**src/rtl/atm_pkg.sv**
```systemverilog
// Shared types and constants for the ATM controller: state codes, op codes,
// field widths and the power-on contents of the account database.
package atm_pkg;

    localparam int NUM_ACC = 10;
    localparam int PIN_W   = 14;
    localparam int BAL_W   = 32;
    localparam int AMT_W   = 16;
    localparam int IDX_W   = 4;

    typedef enum logic [2:0] {
        ST_ACC_CHK = 3'd0,
        ST_PIN_CHK = 3'd1,
        ST_ERR     = 3'd2,
        ST_BAL     = 3'd3,
        ST_WDR     = 3'd4,
        ST_DEP     = 3'd5,
        ST_CHG     = 3'd6,
        ST_IDLE    = 3'd7
    } state_t;

    localparam logic [2:0] OP_BAL = 3'd3;
    localparam logic [2:0] OP_WDR = 3'd4;
    localparam logic [2:0] OP_DEP = 3'd5;
    localparam logic [2:0] OP_CHG = 3'd6;

    function automatic logic [PIN_W-1:0] init_pin(input int k);
        case (k)
            0:       return 14'd1234;
            1:       return 14'd2345;
            2:       return 14'd3456;
            3:       return 14'd4567;
            4:       return 14'd5678;
            5:       return 14'd6789;
            6:       return 14'd7890;
            7:       return 14'd8901;
            8:       return 14'd9012;
            default: return 14'd7123;
        endcase
    endfunction

    function automatic logic [BAL_W-1:0] init_bal(input int k);
        return BAL_W'(1000 * (k + 1));
    endfunction

endpackage

```
**src/rtl/atm_account_db.sv**
```systemverilog
// Account register file: combinational read and synchronous single-port write
// of PIN and balance per entry; reset restores the power-on contents.
module atm_account_db
    import atm_pkg::*;
(
    input  logic             clk,
    input  logic             rst,
    input  logic [IDX_W-1:0] idx,
    output logic [PIN_W-1:0] rd_pin,
    output logic [BAL_W-1:0] rd_bal,
    input  logic             pin_we,
    input  logic [PIN_W-1:0] pin_wdata,
    input  logic             bal_we,
    input  logic [BAL_W-1:0] bal_wdata
);

    logic [PIN_W-1:0] pin_mem [NUM_ACC];
    logic [BAL_W-1:0] bal_mem [NUM_ACC];

    // Out-of-range indices read as zero and never write.
    always_comb begin
        rd_pin = '0;
        rd_bal = '0;
        for (int k = 0; k < NUM_ACC; k++) begin
            if (idx == IDX_W'(k)) begin
                rd_pin = pin_mem[k];
                rd_bal = bal_mem[k];
            end
        end
    end

    always_ff @(posedge clk or negedge rst) begin
        if (!rst) begin
            for (int k = 0; k < NUM_ACC; k++) begin
                pin_mem[k] <= init_pin(k);
                bal_mem[k] <= init_bal(k);
            end
        end else begin
            for (int k = 0; k < NUM_ACC; k++) begin
                if (pin_we && idx == IDX_W'(k)) pin_mem[k] <= pin_wdata;
                if (bal_we && idx == IDX_W'(k)) bal_mem[k] <= bal_wdata;
            end
        end
    end

endmodule

```
**src/rtl/atm_controller.sv**
```systemverilog
// ATM transaction controller: latches a request in IDLE, checks account and
// PIN, performs one operation against the account database, returns to IDLE.
//
// state       | meaning
// IDLE    (7) | latch request inputs
// ACC_CHK (0) | account number range check
// PIN_CHK (1) | PIN compare, dispatch on operation
// ERR     (2) | invalid operation, one-cycle pause
// BAL     (3) | balance inquiry
// WDR     (4) | withdraw
// DEP     (5) | deposit
// CHG     (6) | change PIN
module atm_controller
    import atm_pkg::*;
(
    input  logic             clk,
    input  logic             rst,
    input  logic [2:0]       operation,
    input  logic [3:0]       acc_num,
    input  logic [PIN_W-1:0] pin,
    input  logic [PIN_W-1:0] newPin,
    input  logic [AMT_W-1:0] amount,
    input  logic             language,
    output logic [BAL_W-1:0] balance,
    output logic             success,
    output logic [2:0]       state
);

    state_t           state_q, state_d;
    logic [2:0]       op_q;
    logic [3:0]       acc_q;
    logic [PIN_W-1:0] pin_q, new_pin_q;
    logic [AMT_W-1:0] amt_q;
    logic             lang_q;
    logic             unused_lang;

    logic [BAL_W-1:0] balance_d;
    logic             success_d;
    logic [IDX_W-1:0] idx;
    logic [PIN_W-1:0] rd_pin;
    logic [BAL_W-1:0] rd_bal;
    logic             pin_we, bal_we;
    logic [BAL_W-1:0] bal_wdata;

    logic             acc_ok, pin_ok, wdr_ok, dep_ok, chg_ok;
    logic [BAL_W:0]   dep_sum;
    logic [BAL_W-1:0] wdr_res;

    assign unused_lang = lang_q;
    assign state       = state_q;
    assign idx         = acc_q - 4'd1;

    atm_account_db u_db (
        .clk       (clk),
        .rst       (rst),
        .idx       (idx),
        .rd_pin    (rd_pin),
        .rd_bal    (rd_bal),
        .pin_we    (pin_we),
        .pin_wdata (new_pin_q),
        .bal_we    (bal_we),
        .bal_wdata (bal_wdata)
    );

    assign acc_ok  = (acc_q >= 4'd1) && (acc_q <= 4'(NUM_ACC));
    assign pin_ok  = (pin_q == rd_pin);
    assign wdr_ok  = (BAL_W'(amt_q) <= rd_bal);
    assign wdr_res = rd_bal - BAL_W'(amt_q);
    assign dep_sum = {1'b0, rd_bal} + (BAL_W+1)'(amt_q);
    assign dep_ok  = !dep_sum[BAL_W];
    assign chg_ok  = (new_pin_q != rd_pin) && (new_pin_q >= 14'd1000) && (new_pin_q <= 14'd9999);

    always_ff @(posedge clk or negedge rst) begin
        if (!rst) begin
            state_q   <= ST_IDLE;
            balance   <= '0;
            success   <= 1'b0;
            op_q      <= '0;
            acc_q     <= '0;
            pin_q     <= '0;
            new_pin_q <= '0;
            amt_q     <= '0;
            lang_q    <= 1'b0;
        end else begin
            state_q <= state_d;
            balance <= balance_d;
            success <= success_d;
            if (state_q == ST_IDLE) begin
                op_q      <= operation;
                acc_q     <= acc_num;
                pin_q     <= pin;
                new_pin_q <= newPin;
                amt_q     <= amount;
                lang_q    <= language;
            end
        end
    end

    always_comb begin
        state_d   = state_q;
        balance_d = balance;
        success_d = success;
        pin_we    = 1'b0;
        bal_we    = 1'b0;
        bal_wdata = wdr_res;
        case (state_q)
            ST_IDLE: state_d = ST_ACC_CHK;
            ST_ACC_CHK: begin
                if (acc_ok) begin
                    state_d = ST_PIN_CHK;
                end else begin
                    success_d = 1'b0;
                    state_d   = ST_IDLE;
                end
            end
            ST_PIN_CHK: begin
                if (!pin_ok) begin
                    success_d = 1'b0;
                    state_d   = ST_IDLE;
                end else begin
                    case (op_q)
                        OP_BAL, OP_WDR, OP_DEP, OP_CHG: state_d = state_t'(op_q);
                        default: begin
                            success_d = 1'b0;
                            state_d   = ST_ERR;
                        end
                    endcase
                end
            end
            ST_BAL: begin
                balance_d = rd_bal;
                success_d = 1'b1;
                state_d   = ST_IDLE;
            end
            ST_WDR: begin
                success_d = wdr_ok;
                if (wdr_ok) begin
                    bal_we    = 1'b1;
                    balance_d = wdr_res;
                end
                state_d = ST_IDLE;
            end
            ST_DEP: begin
                bal_wdata = dep_sum[BAL_W-1:0];
                success_d = dep_ok;
                if (dep_ok) begin
                    bal_we    = 1'b1;
                    balance_d = dep_sum[BAL_W-1:0];
                end
                state_d = ST_IDLE;
            end
            ST_CHG: begin
                pin_we    = chg_ok;
                success_d = chg_ok;
                state_d   = ST_IDLE;
            end
            default: state_d = ST_IDLE;
        endcase
    end

endmodule

```
**config.mk**
```make
export PLATFORM = ihp-sg13g2
export DESIGN_NAME = atm_controller
export DESIGN_NICKNAME = d
export VERILOG_FILES = /design/src/rtl/atm_pkg.sv /design/src/rtl/atm_account_db.sv /design/src/rtl/atm_controller.sv
export SDC_FILE = /design/constraint.sdc
export NUM_CORES = 1
export LEC_CHECK = 0
export ABC_AREA = 0
export BUFFER_PORTS_ARGS = -buffer_cell sg13g2_buf_2
export CORE_MARGIN = 20
export CORE_UTILIZATION = 35
export CTS_CLUSTER_SIZE = 8
export DETAILED_ROUTE_END_ITERATION = 6
export PLACE_DENSITY = 0.49
export SYNTH_ARGS = -nofsm -noshare
export SYNTH_HDL_FRONTEND = slang
export SYNTH_SLANG_ARGS = --single-unit
export TNS_END_PERCENT = 5
```
**constraint.sdc**
```tcl
create_clock -name clk -period 2.6 [get_ports clk]
set_input_delay 0.39 -clock clk [delete_from_list [all_inputs] [get_ports clk]]
set_output_delay 0.39 -clock clk [all_outputs]
set_load 0.01 [all_outputs]
```
**ihp-sg13g2_excerpts/config.mk**
```make
# From ihp-sg13g2/config.mk (excerpt)
# The design's config.mk overrides what is set with ?=.
export DONT_USE_CELLS += \
sg13g2_lgcp_1 \
sg13g2_sighold \
sg13g2_slgcp_1 \
sg13g2_dfrbp_2
export MIN_ROUTING_LAYER    ?= Metal2
export MAX_ROUTING_LAYER    ?= Metal5
```
**ihp-sg13g2_excerpts/tech.lef**
```lef
# From ihp-sg13g2/lef/sg13g2_tech.lef (excerpt)
LAYER Metal2
  TYPE ROUTING ;
  DIRECTION VERTICAL ;
  PITCH 0.48 ;
  WIDTH 0.20 ;
END Metal2
LAYER Metal3
  TYPE ROUTING ;
  DIRECTION HORIZONTAL ;
  PITCH 0.42 ;
  WIDTH 0.20 ;
END Metal3
LAYER Metal4
  TYPE ROUTING ;
  DIRECTION VERTICAL ;
  PITCH 0.48 ;
  WIDTH 0.20 ;
END Metal4
LAYER Metal5
  TYPE ROUTING ;
  DIRECTION HORIZONTAL ;
  PITCH 0.42 ;
  WIDTH 0.20 ;
END Metal5
# From ihp-sg13g2/lef/sg13g2_stdcell.lef (excerpt)
SITE CoreSite
  CLASS CORE ;
  SIZE 0.48 BY 3.78 ;
END CoreSite
```
**ihp-sg13g2_excerpts/setRC.tcl**
```tcl
# From ihp-sg13g2/setRC.tcl (excerpt)
# kohm/um and pF/um, for estimates until the routed wires are extracted.
set_layer_rc -layer Metal2 -resistance 2.53519E-03 -capacitance 1.69121E-04
set_layer_rc -layer Metal3 -resistance 1.54329E-03 -capacitance 1.82832E-04
set_layer_rc -layer Metal4 -resistance 6.31424E-04 -capacitance 1.66454E-04
set_layer_rc -layer Metal5 -resistance 6.84051E-04 -capacitance 8.57431E-05
set_wire_rc -signal -resistance 2.07259E-03 -capacitance 1.73072E-04
set_wire_rc -clock -resistance 2.48603E-03 -capacitance 1.44812E-04
```
**ihp-sg13g2_excerpts/cells.lib**
```liberty
/* An excerpt, not the whole library; the values are those that the flow read. It holds, for a
   selection of cell families, the type with the most total area after synthesis. It also covers
   part of the worst setup path after layout. Some of that path's arcs have their delay table, with
   only the index points near the path's slews and loads. Where several tables fit an arc's edges,
   the slowest sets its delay; tables that set no delay on this path are left out. Everything else
   is left out. */
/* ihp-sg13g2/lib/sg13g2_stdcell_typ_1p20V_25C.lib */
library (sg13g2_stdcell_typ_1p20V_25C) {
  delay_model : table_lookup;
  capacitive_load_unit (1,pf);
  leakage_power_unit : "1pW";
  time_unit : "1ns";
  voltage_unit : "1V";
  nom_temperature : 25;
  nom_voltage : 1.2;
  operating_conditions (sg13g2_stdcell_typ_1p20V_25C) {
    process : 1;
    temperature : 25;
    voltage : 1.2;
  }
  lu_table_template (TIMING_DELAY_7x7ds1) {
    variable_1 : input_net_transition;
    variable_2 : total_output_net_capacitance;
  }
  cell (sg13g2_a21oi_2) {
    area : 14.5152;
    pin (Y) {
      direction : "output";
      function : "!((A1*A2)+B1)";
      timing () {
        related_pin : "B1";
        timing_sense : negative_unate;
        timing_type : combinational;
        when : "(A1 * !A2)";
        cell_fall (TIMING_DELAY_7x7ds1) {
          index_1 ("0.0186, 0.0966");
          index_2 ("0.001, 0.0468");
          values ( \
            "0.0200406, 0.0739098", \
            "0.0394624, 0.119988" \
          );
        }
      }
    }
    pin (A1) {
      direction : "input";
      capacitance : 0.00581304;
    }
    pin (A2) {
      direction : "input";
      capacitance : 0.00608028;
    }
    pin (B1) {
      direction : "input";
      capacitance : 0.00564011;
    }
  }
  cell (sg13g2_buf_2) {
    area : 9.072;
    pin (X) {
      direction : "output";
      function : "A";
      timing () {
        related_pin : "A";
        timing_sense : positive_unate;
        timing_type : combinational;
        cell_fall (TIMING_DELAY_7x7ds1) {
          index_1 ("0.0186, 0.0966");
          index_2 ("0.001, 0.0468");
          values ( \
            "0.0610477, 0.122568", \
            "0.0973287, 0.160149" \
          );
        }
      }
    }
    pin (A) {
      direction : "input";
      capacitance : 0.00261926;
    }
  }
  cell (sg13g2_dfrbpq_1) {
    area : 48.9888;
    cell_leakage_power : 510.516;
    pin (Q) {
      direction : "output";
      function : "IQ";
    }
    pin (CLK) {
      direction : "input";
      capacitance : 0.00276968;
    }
    pin (D) {
      direction : "input";
      capacitance : 0.00141962;
    }
    pin (RESET_B) {
      direction : "input";
      capacitance : 0.00508666;
    }
    ff (IQ,IQN) {
      clear : "RESET_B'";
      clocked_on : "CLK";
      next_state : "D";
    }
  }
  cell (sg13g2_mux2_1) {
    area : 18.144;
    cell_leakage_power : 246.339;
    pin (X) {
      direction : "output";
      function : "(!S*A0)+(S*A1)";
      timing () {
        related_pin : "A1";
        timing_sense : positive_unate;
        timing_type : combinational;
        cell_fall (TIMING_DELAY_7x7ds1) {
          index_1 ("0.0186, 0.0966");
          index_2 ("0.001, 0.0234");
          values ( \
            "0.0969935, 0.171768", \
            "0.128675, 0.204437" \
          );
        }
      }
    }
    pin (A0) {
      direction : "input";
      capacitance : 0.00278055;
    }
    pin (A1) {
      direction : "input";
      capacitance : 0.00288461;
    }
    pin (S) {
      direction : "input";
      capacitance : 0.00505031;
    }
  }
  cell (sg13g2_nand3_1) {
    area : 9.072;
    pin (Y) {
      direction : "output";
      function : "!(A*B*C)";
      timing () {
        related_pin : "C";
        timing_sense : negative_unate;
        timing_type : combinational;
        cell_fall (TIMING_DELAY_7x7ds1) {
          index_1 ("0.0186, 0.0966, 0.174");
          index_2 ("0.001, 0.0234");
          values ( \
            "0.0571511, 0.192513", \
            "0.0828929, 0.223763", \
            "0.099889, 0.250183" \
          );
        }
      }
    }
    pin (A) {
      direction : "input";
      capacitance : 0.00287977;
    }
    pin (B) {
      direction : "input";
      capacitance : 0.00300949;
    }
    pin (C) {
      direction : "input";
      capacitance : 0.00297917;
    }
  }
  cell (sg13g2_nor2_1) {
    area : 7.2576;
    cell_leakage_power : 82.9235;
    pin (Y) {
      direction : "output";
      function : "!(A+B)";
    }
    pin (A) {
      direction : "input";
      capacitance : 0.00304068;
    }
    pin (B) {
      direction : "input";
      capacitance : 0.00291906;
    }
  }
  cell (sg13g2_nor3_2) {
    area : 16.3296;
    pin (Y) {
      direction : "output";
      function : "!(A+B+C)";
      timing () {
        related_pin : "B";
        timing_sense : negative_unate;
        timing_type : combinational;
        cell_rise (TIMING_DELAY_7x7ds1) {
          index_1 ("0.0186, 0.0966, 0.174");
          index_2 ("0.001, 0.0468, 0.078");
          values ( \
            "0.0646975, 0.269395, 0.406645", \
            "0.0892436, 0.298488, 0.43628", \
            "0.103805, 0.324675, 0.46273" \
          );
        }
      }
    }
    pin (A) {
      direction : "input";
      capacitance : 0.00575969;
    }
    pin (B) {
      direction : "input";
      capacitance : 0.0057518;
    }
    pin (C) {
      direction : "input";
      capacitance : 0.00557185;
    }
  }
  cell (sg13g2_o21ai_1) {
    area : 9.072;
    cell_leakage_power : 126.64;
    pin (Y) {
      direction : "output";
      function : "!((A1+A2)*B1)";
      timing () {
        related_pin : "A1";
        timing_sense : negative_unate;
        timing_type : combinational;
        cell_rise (TIMING_DELAY_7x7ds1) {
          index_1 ("0.0186, 0.0966, 0.174");
          index_2 ("0.001, 0.0234");
          values ( \
            "0.0668415, 0.223627", \
            "0.0953483, 0.256032", \
            "0.113884, 0.283765" \
          );
        }
      }
    }
    pin (A1) {
      direction : "input";
      capacitance : 0.00337155;
    }
    pin (A2) {
      direction : "input";
      capacitance : 0.0033406;
    }
    pin (B1) {
      direction : "input";
      capacitance : 0.00320963;
    }
  }
  cell (sg13g2_or2_1) {
    area : 9.072;
    pin (X) {
      direction : "output";
      function : "(A+B)";
      timing () {
        related_pin : "A";
        timing_sense : positive_unate;
        timing_type : combinational;
        cell_fall (TIMING_DELAY_7x7ds1) {
          index_1 ("0.0186, 0.0966, 0.174");
          index_2 ("0.001, 0.0234, 0.039");
          values ( \
            "0.0927283, 0.157376, 0.193404", \
            "0.122088, 0.187558, 0.223618", \
            "0.142595, 0.209748, 0.246085" \
          );
        }
      }
    }
    pin (A) {
      direction : "input";
      capacitance : 0.00246875;
    }
    pin (B) {
      direction : "input";
      capacitance : 0.00229712;
    }
  }
}
```
**Word level (Yosys, flattened, before mapping)**

Index checks and enable logic that the tools add are counted.

- Output and inout bits: 36
- Input bits: 54
- Register bits: 547
- Word-level logic and storage cells: 128

- Reductions and logical operators: 31
- Equal/unequal tests: 25
- Add/subtract/negate cells: 3
- Mux-type cells: 36
- Magnitude comparators: 5

Operators with widths:

| cell | number |
|---|---|
| $mux W32 | 13 |
| $mux W14 | 10 |
| $pmux W32 S3 | 1 |
| $add A32 B16 Y33 | 1 |
| $le A16 B32 Y1 | 1 |
| $sub A32 B16 Y32 | 1 |
| $logic_and A1 B1 Y1 | 23 |
| $eq A3 B3 Y1 const B | 7 |
| $eq A4 B3 Y1 const B | 4 |
| $eq A14 B14 Y1 | 1 |
| $ge A14 B10 Y1 const B | 1 |
| $le A14 B14 Y1 const B | 1 |
| $ne A14 B14 Y1 | 1 |
| $mux W3 | 3 |
| $pmux W3 S3 | 1 |
| $eq A4 B2 Y1 const B | 2 |
| $eq A4 B4 Y1 const B | 2 |
| $eq A3 B2 Y1 const B | 2 |
| $mux W1 | 6 |
| $ne A2 B2 Y1 const B | 3 |
| $pmux W1 S6 | 1 |
| $reduce_and A3 Y1 | 2 |
| $reduce_bool A6 Y1 | 1 |
| $eq A4 B1 Y1 const B | 1 |
| other kinds (11) | 11 |

**Longest topological paths before layout**

- Word-level depth: 17
- Mapped depth: 26
- Depth with buffers taken out: 14

**Modules after synthesis**

Synthesis repeated with hierarchy kept, for this count alone.

- Cells, all modules: 2895
- Area total of the unflattened synthesis: 53738.7 µm²

By module, submodules not included:

| module | instances | area each (µm²) | sequential area each (µm²) | cells each |
|---|---|---|---|---|
| atm_account_db | 1 | 40057.3 | 22534.8 | 1868 |
| atm_controller | 1 | 13681.4 | 4262.0 | 1027 |

**Worst setup path before layout**

No wires, ideal clock.

- Kind: reg-to-reg
- From: reg acc_q[2]
- To: reg u_db.bal_mem[195] (netlist name)
- Buffers on the path: 10
- Library setup time: 0.122 ns
- Clock period less this slack: 2.753 ns
- Path slack: -0.153 ns
- Data required time: 2.478 ns
- Cell stages (with the launch flop): 24
- Arrival: 2.631 ns
- Cell sequence: dfrbpq_1 buf_16 nand2b_2 buf_8 nor2_2 buf_8 a221oi_1 and3_1 buf_8 xnor2_1 and4_1 a21o_1 o21ai_1 buf_4 a221oi_1 buf_8 nor4_1 or3_1 buf_8 buf_16 nor3_2 buf_8 buf_16 mux2_1

- Word-level cells in the longest chain between the ends: 16
- Elaborated cells on any way between the ends: 29
- Classes of those cells: add/sub (3); order compare (1); eq/ne (9); mux (14); reduce/logical (2)

Ends and longest elaborated chain:

| what | RTL line | text |
|---|---|---|
| start, declared | atm_controller.sv:31 | `logic [3:0] acc_q;` |
| start signal, assigned | atm_controller.sv:90 | `acc_q <= acc_num;` |
| $sub A4 B1 Y4 (*) | atm_controller.sv:51 | `assign idx = acc_q - 4'd1;` |
| $logic_not A4 Y1 | atm_account_db.sv:25 | `if (idx == IDX_W'(k)) begin` |
| $mux W32 (10 in a row) | atm_account_db.sv:25 |  |
| $add A32 B16 Y33 / $le A16 B32 Y1 (equally long branches) | atm_controller.sv:69, atm_controller.sv:67 |  |
| $mux W1 (on tied branches) | atm_controller.sv:146, atm_controller.sv:137 |  |
| $pmux W1 S2 | atm_controller.sv:106 | `case (state_q)` |
| $logic_and A1 B1 Y1 | atm_account_db.sv:41 | `if (bal_we && idx == IDX_W'(k)) bal_mem[k] <= bal_wdata;` |
| end signal, assigned by index | atm_account_db.sv:36 | `bal_mem[k] <= init_bal(k);` |
| end signal, assigned by index | atm_account_db.sv:41 |  |
| end, declared | atm_account_db.sv:18 | `logic [BAL_W-1:0] bal_mem [NUM_ACC];` |

Every way passes the cells marked *; elsewhere a longest branch is shown, timed or not.
A chain may end at the register's enable or synchronous reset.

**Worst setup path in the final report**

- From: reg acc_q[2]
- To: reg u_db.bal_mem[125] (netlist name)

Same word-level chain as after synthesis.

**Cells and area after synthesis, for the excerpt's cell types**

Instances and area:

| cell | number | area of all instances (µm²) |
|---|---|---|
| dfrbpq_1 | 547 | 26796.9 |
| mux2_1 | 442 | 8019.6 |
| nor2_1 | 271 | 1966.8 |
| o21ai_1 | 199 | 1805.3 |
| nand3_1 | 73 | 662.3 |
| buf_2 | 56 | 508.0 |
| a21oi_2 | 22 | 319.3 |
| nor3_2 | 16 | 261.3 |
| or2_1 | 23 | 208.7 |
| other types (31) | 1268 | 14928.6 |
| total | 2917 | 55476.8 |

**Worst setup path after layout, arc by arc**

Loads are pin plus wire capacitance. Wire resistance can move a delay away from a plain table lookup.

- Kind: reg-to-reg
- Clock arrival at the launching flip-flop: 0.3360 ns

Arcs:

| cell | pins | edges | input wire delay (ns) | slew at the input (ns) | load (pF) | cell delay (ns) |
|---|---|---|---|---|---|---|
| dfrbpq_2 | CLK->Q | rise->rise | 0.0000 | 0.0252 | 0.0645 | 0.2663 |
| buf_4 | A->X | rise->rise | 0.0007 | 0.1374 | 0.0406 | 0.1612 |
| nor2b_1 | B_N->Y | rise->rise | 0.0005 | 0.0588 | 0.0101 | 0.1425 |
| buf_4 | A->X | rise->rise | 0.0001 | 0.1025 | 0.0469 | 0.1523 |
| a22oi_1 | B1->Y | rise->fall | 0.0006 | 0.0633 | 0.0079 | 0.0848 |
| o21ai_1 | A1->Y | fall->rise | 0.0001 | 0.0758 | 0.0165 | 0.1984 |
| nor4_2 | D->Y | rise->fall | 0.0003 | 0.1925 | 0.0106 | 0.0828 |
| buf_8 | A->X | fall->fall | 0.0001 | 0.0578 | 0.0485 | 0.0977 |
| xnor2_1 | B->Y | fall->rise | 0.0024 | 0.0339 | 0.0143 | 0.1328 |
| buf_1 | A->X | rise->rise | 0.0002 | 0.1526 | 0.0042 | 0.1077 |
| nand3_1 | C->Y | rise->fall | 0.0000 | 0.0320 | 0.0130 | 0.1348 |
| or2_1 | A->X | fall->fall | 0.0002 | 0.1297 | 0.0161 | 0.1753 |
| nor3_2 | B->Y | fall->rise | 0.0003 | 0.0669 | 0.0074 | 0.1091 |
| nor3_2 | C->Y | rise->fall | 0.0000 | 0.0847 | 0.0151 | 0.0629 |
| buf_2 | A->X | fall->fall | 0.0002 | 0.0552 | 0.0224 | 0.1067 |
| buf_2 | A->X | fall->fall | 0.0005 | 0.0468 | 0.0174 | 0.0963 |
| nor4_2 | B->Y | fall->rise | 0.0001 | 0.0391 | 0.0171 | 0.2095 |
| buf_2 | A->X | rise->rise | 0.0005 | 0.2113 | 0.0148 | 0.1483 |
| a21oi_2 | B1->Y | rise->fall | 0.0001 | 0.0472 | 0.0074 | 0.0361 |
| xnor2_1 | A->Y | fall->fall | 0.0001 | 0.0628 | 0.0114 | 0.1361 |
| buf_8 | A->X | fall->fall | 0.0002 | 0.0853 | 0.0576 | 0.1138 |
| buf_1 | A->X | fall->fall | 0.0027 | 0.0381 | 0.0065 | 0.0745 |
| mux2_1 | A1->X | fall->fall | 0.0001 | 0.0298 | 0.0042 | 0.1122 |

- Arrival: 3.2882 ns
- Data required time: 2.8164 ns
- Path slack: -0.4719 ns

==> results.txt <==
----------------------------------------------------
[Run status]
  Status ... complete, but fails checks
  Violations in the final reports ... fanout limit, setup timing

[Place]
  Global placer's final weighted congestion ... around 0.48
  Number of I/O port buffers ... 88
  HPWL reported at the end of detailed placement ... 113,000 µm
  Pre-CTS WS ... -0.635 ns
  Area after DPL ... between 60,000 and 70,000 µm²

[Synthesis]
  Mapped Nets ... 2,971
  Synthesized cell area ... ~55,000 µm²
  Unique masters post-synth ... 40
  Commonest register cell after synthesis ... dfrbpq_1
  Flops & latches, synth ... 547
  Number of standard cells after synthesis ... 2,917
  YS warnings ... 1
  Proportion of synthesized chip area in sequential cells ... 0.483
  Synth Area per Inst ... 19.0 µm²

[Clock tree]
  Count of clock tree sinks ... ~550
  Quantity of hold-fixing buffers added after cts ... 0
  Clock input transition at the sequential cells of the worst setup and hold paths ... 0.03 ns
  Clock Path Buffers ... 3
  TritonCTS buffer count ... 86
  Clock tree from TritonCTS ... built
  Insertion delay of the later-clocked pin in the worst-skew pair ... 0.35 ns
  CTS Root Cell ... buf_16
  CTS H-tree depth ... 4

[Cells and area]
  Highest-count cells in the layout ignoring fill and taps ... buf_1, dfrbpq_1, mux2_1, buf_2, nor2_1
  Design area ... 68,300 µm²
  Leading cell type in the layout, fill and taps excluded ... buf_1
  Share of cells above drive strength 1 ... 0.214
  Layout area overhead ... 23.1%
  Number of diodes ... 0
  Final layout net count ... between 3k and 4k

[STA]
  Max Slew Vio Count ... 0
  RSZ-0062 raised after global routing ... true
  Tmin final ... 3.07 ns
  Highest achievable clock rate ... 0.326 GHz
  Worst relative slew slack ... 0.862
  Setup violations, final ... 465
  Sum of negative setup slack ... -125.21 ns
  Max-fanout violation count ... 1
  Final worst-path setup slack ... -0.472 ns
  Final hold vios ... 0
  Final setup skew ... 0.0175 ns
  Final critical-path share of the clock period ... 1.18
  Worst-Margin Slew ... 0.346 ns

[Worst setup path]
  Critical path's largest stage delay ... 0.27 ns
  Required time of the worst setup path ... 2.82 ns
  Setup Crit Path Kind ... reg2reg
  R2r setup slk ... -0.47 ns
  Most Frequent Cell on Critical Path ... buf_2
  Worst Setup End Kind ... register
  Critical-path top delay cell ... dfrbpq_2
  Startpoint Class ... register
  Arrival time of data at the critical path endpoint ... 3.29 ns
  Crit-path cells ... buf_4 > nor2b_1 > buf_4 > a22oi_1 > o21ai_1 > nor4_2 > buf_8 > xnor2_1 > buf_1 > nand3_1 > or2_1 > nor3_2 > nor3_2 > buf_2 > buf_2 > nor4_2 > buf_2 > a21oi_2 > xnor2_1 > buf_8 > buf_1 > mux2_1
  Worst-path fanout max ... 8

[Global routing]
  Number of antenna violations at the first check in global routing ... 0
  Largest net degree at the start of global routing ... 17
  Number of global-route vias before repair ... 26.1k
  Overall fraction of global-route tracks in use ... 0.0964
  Global-route wire length before repair ... 210,000 µm
  Grt total ovfl ... 0

[Drt]
  Total routed wirelength ... 145,000 µm
  Per-cell routed wire length ... 38.1 µm
  Routed Antenna Nets ... 0
  Total via count after detailed routing ... 24.9k
  Number of remaining DRC errors ... 0
  First-iteration detailed-routing DRC count ... 1,446
  Number of vias per cell after detailed routing ... 6.54
  TritonRoute pass-1 iters ... 5

[Floorplanning]
  Core region area ... 156,000 µm²
  Die area ... 192,000 µm²
  Die Y-Extent ... 438 µm
  Io pins ... 90
  Number of tap cells inserted ... 0
  Die Span X ... 438 µm
  Initial core utilization ... 0.355
  Number of core rows ... 104

[Run]
  Max cap viols ... 0

[Min path]
  Worst min-delay path category ... in2reg

----------------------------------------------------
==> logic make-up (layout without fill, tap and decap cells) <==
group                  Yosys count  in the layout  synth area share
multiplexers                   443            443             0.145
AND/OR/NAND/NOR                835            835             0.135
buffers and inverters          401           1287             0.102
flip-flops                     547            547             0.483
AO/OA/AOI/OAI                  576            576             0.105
XOR/XNOR                       115            115            0.0301
==> state kept, by name, indices dropped and copies added (netlist names) <==
name and cells:
acc_q 4, amt_q 16, balance 32, new_pin_q 14, op_q 3, pin_q 14
state 3, success 1, u_db.bal_mem 320, u_db.pin_mem 140
==> timing repair <==
action | CTS | global route
resized for setup | 215 | 105
endpoints found under the setup margin | 496 | 496
endpoints found under the hold margin | 0 | 0
setup buffers | 47 | 46
pin swaps | 69 | 63
==> metrics by stage <==
| step | std cells | utilization | hold slack [ns] |
|---|---|---|---|
| finish | 3803 | 0.437 | 0.207 |
| global route | 3803 | 0.437 | 0.0841 |
| CTS | 3758 | 0.430 | 0.0812 |
| detailed placement | 3613 | 0.390 | 0.275 |
| global placement | 3613 | 0.390 | 0.270 |
| floorplan | 2917 | - | 0.278 |
==> final timing paths <==
path,cells after the start,to,from
max reg2reg,22,u_db.bal_mem[125]$_DFFE_PN0P_,acc_q[2]$_DFFE_PN0P_
max in group asynchronous,4,u_db.pin_mem[119]$_DFFE_PN0P_,rst
max,22,u_db.bal_mem[125]$_DFFE_PN0P_,acc_q[2]$_DFFE_PN0P_
min,3,amt_q[8]$_DFFE_PN0P_,amount[8]
min reg2reg,2,balance[6]$_DFFE_PN0P_,balance[6]$_DFFE_PN0P_
min in group asynchronous,1,u_db.pin_mem[79]$_DFFE_PN1P_,rst
==> Yosys cell counts, types with 12 or more instances <==
cell | number | area share
nor2b_1 | 20 | 0.0033
buf_1 | 112 | 0.015
a221oi_1 | 31 | 0.0081
o21ai_1 | 199 | 0.033
nor4_1 | 30 | 0.0059
nor2_1 | 271 | 0.035
dfrbpq_1 | 547 | 0.48
a21o_1 | 32 | 0.0073
and2_1 | 26 | 0.0043
buf_16 | 33 | 0.027
nand4_1 | 24 | 0.0047
or2_1 | 23 | 0.0038
buf_2 | 56 | 0.0092
or3_1 | 12 | 0.0027
nand3b_1 | 40 | 0.0092
buf_4 | 57 | 0.015
nor2_2 | 24 | 0.0047
a21oi_2 | 22 | 0.0058
mux2_1 | 442 | 0.14
xnor2_1 | 94 | 0.025
a22oi_1 | 103 | 0.020
buf_8 | 68 | 0.029
nor3_1 | 37 | 0.0061
inv_1 | 70 | 0.0069
and3_1 | 14 | 0.0032
nor3_2 | 16 | 0.0047
nand3_1 | 73 | 0.012
xor2_1 | 21 | 0.0055
nand2_1 | 157 | 0.021
nand2b_1 | 38 | 0.0062
a21oi_1 | 189 | 0.031
==> layer usage <==
metal	vias up	global-route usage	routed length, µm
Metal1	12300	-	-
Metal2	12100	0.222	73200
Metal3	478	0.167	68300
Metal4	6	0.00148	3190
Metal5	-	0	83
==> critical path, delay by kind of cell (launching register included) <==
kind	cells	cell delay (ns)
AND/OR/NAND/NOR	7	0.91
multiplexers	1	0.11
buffers and inverters	9	1.06
flip-flops	1	0.27
XOR/XNOR	2	0.27
AO/OA/AOI/OAI	3	0.32
==> final cells by class <==
class,instances,area [µm²]
Clock buffer,97,4400
Clock inverter,2,16.3
Fill cell,9159,88100
Inverter,75,425
Multi-Input combinational cell,1969,23600
Sequential cell,547,26800
Timing Repair Buffer,1113,13100
Power is left out: the tool's default activity adds up to more than one toggle a clock period on the data nets, which glitch-free logic cannot reach.
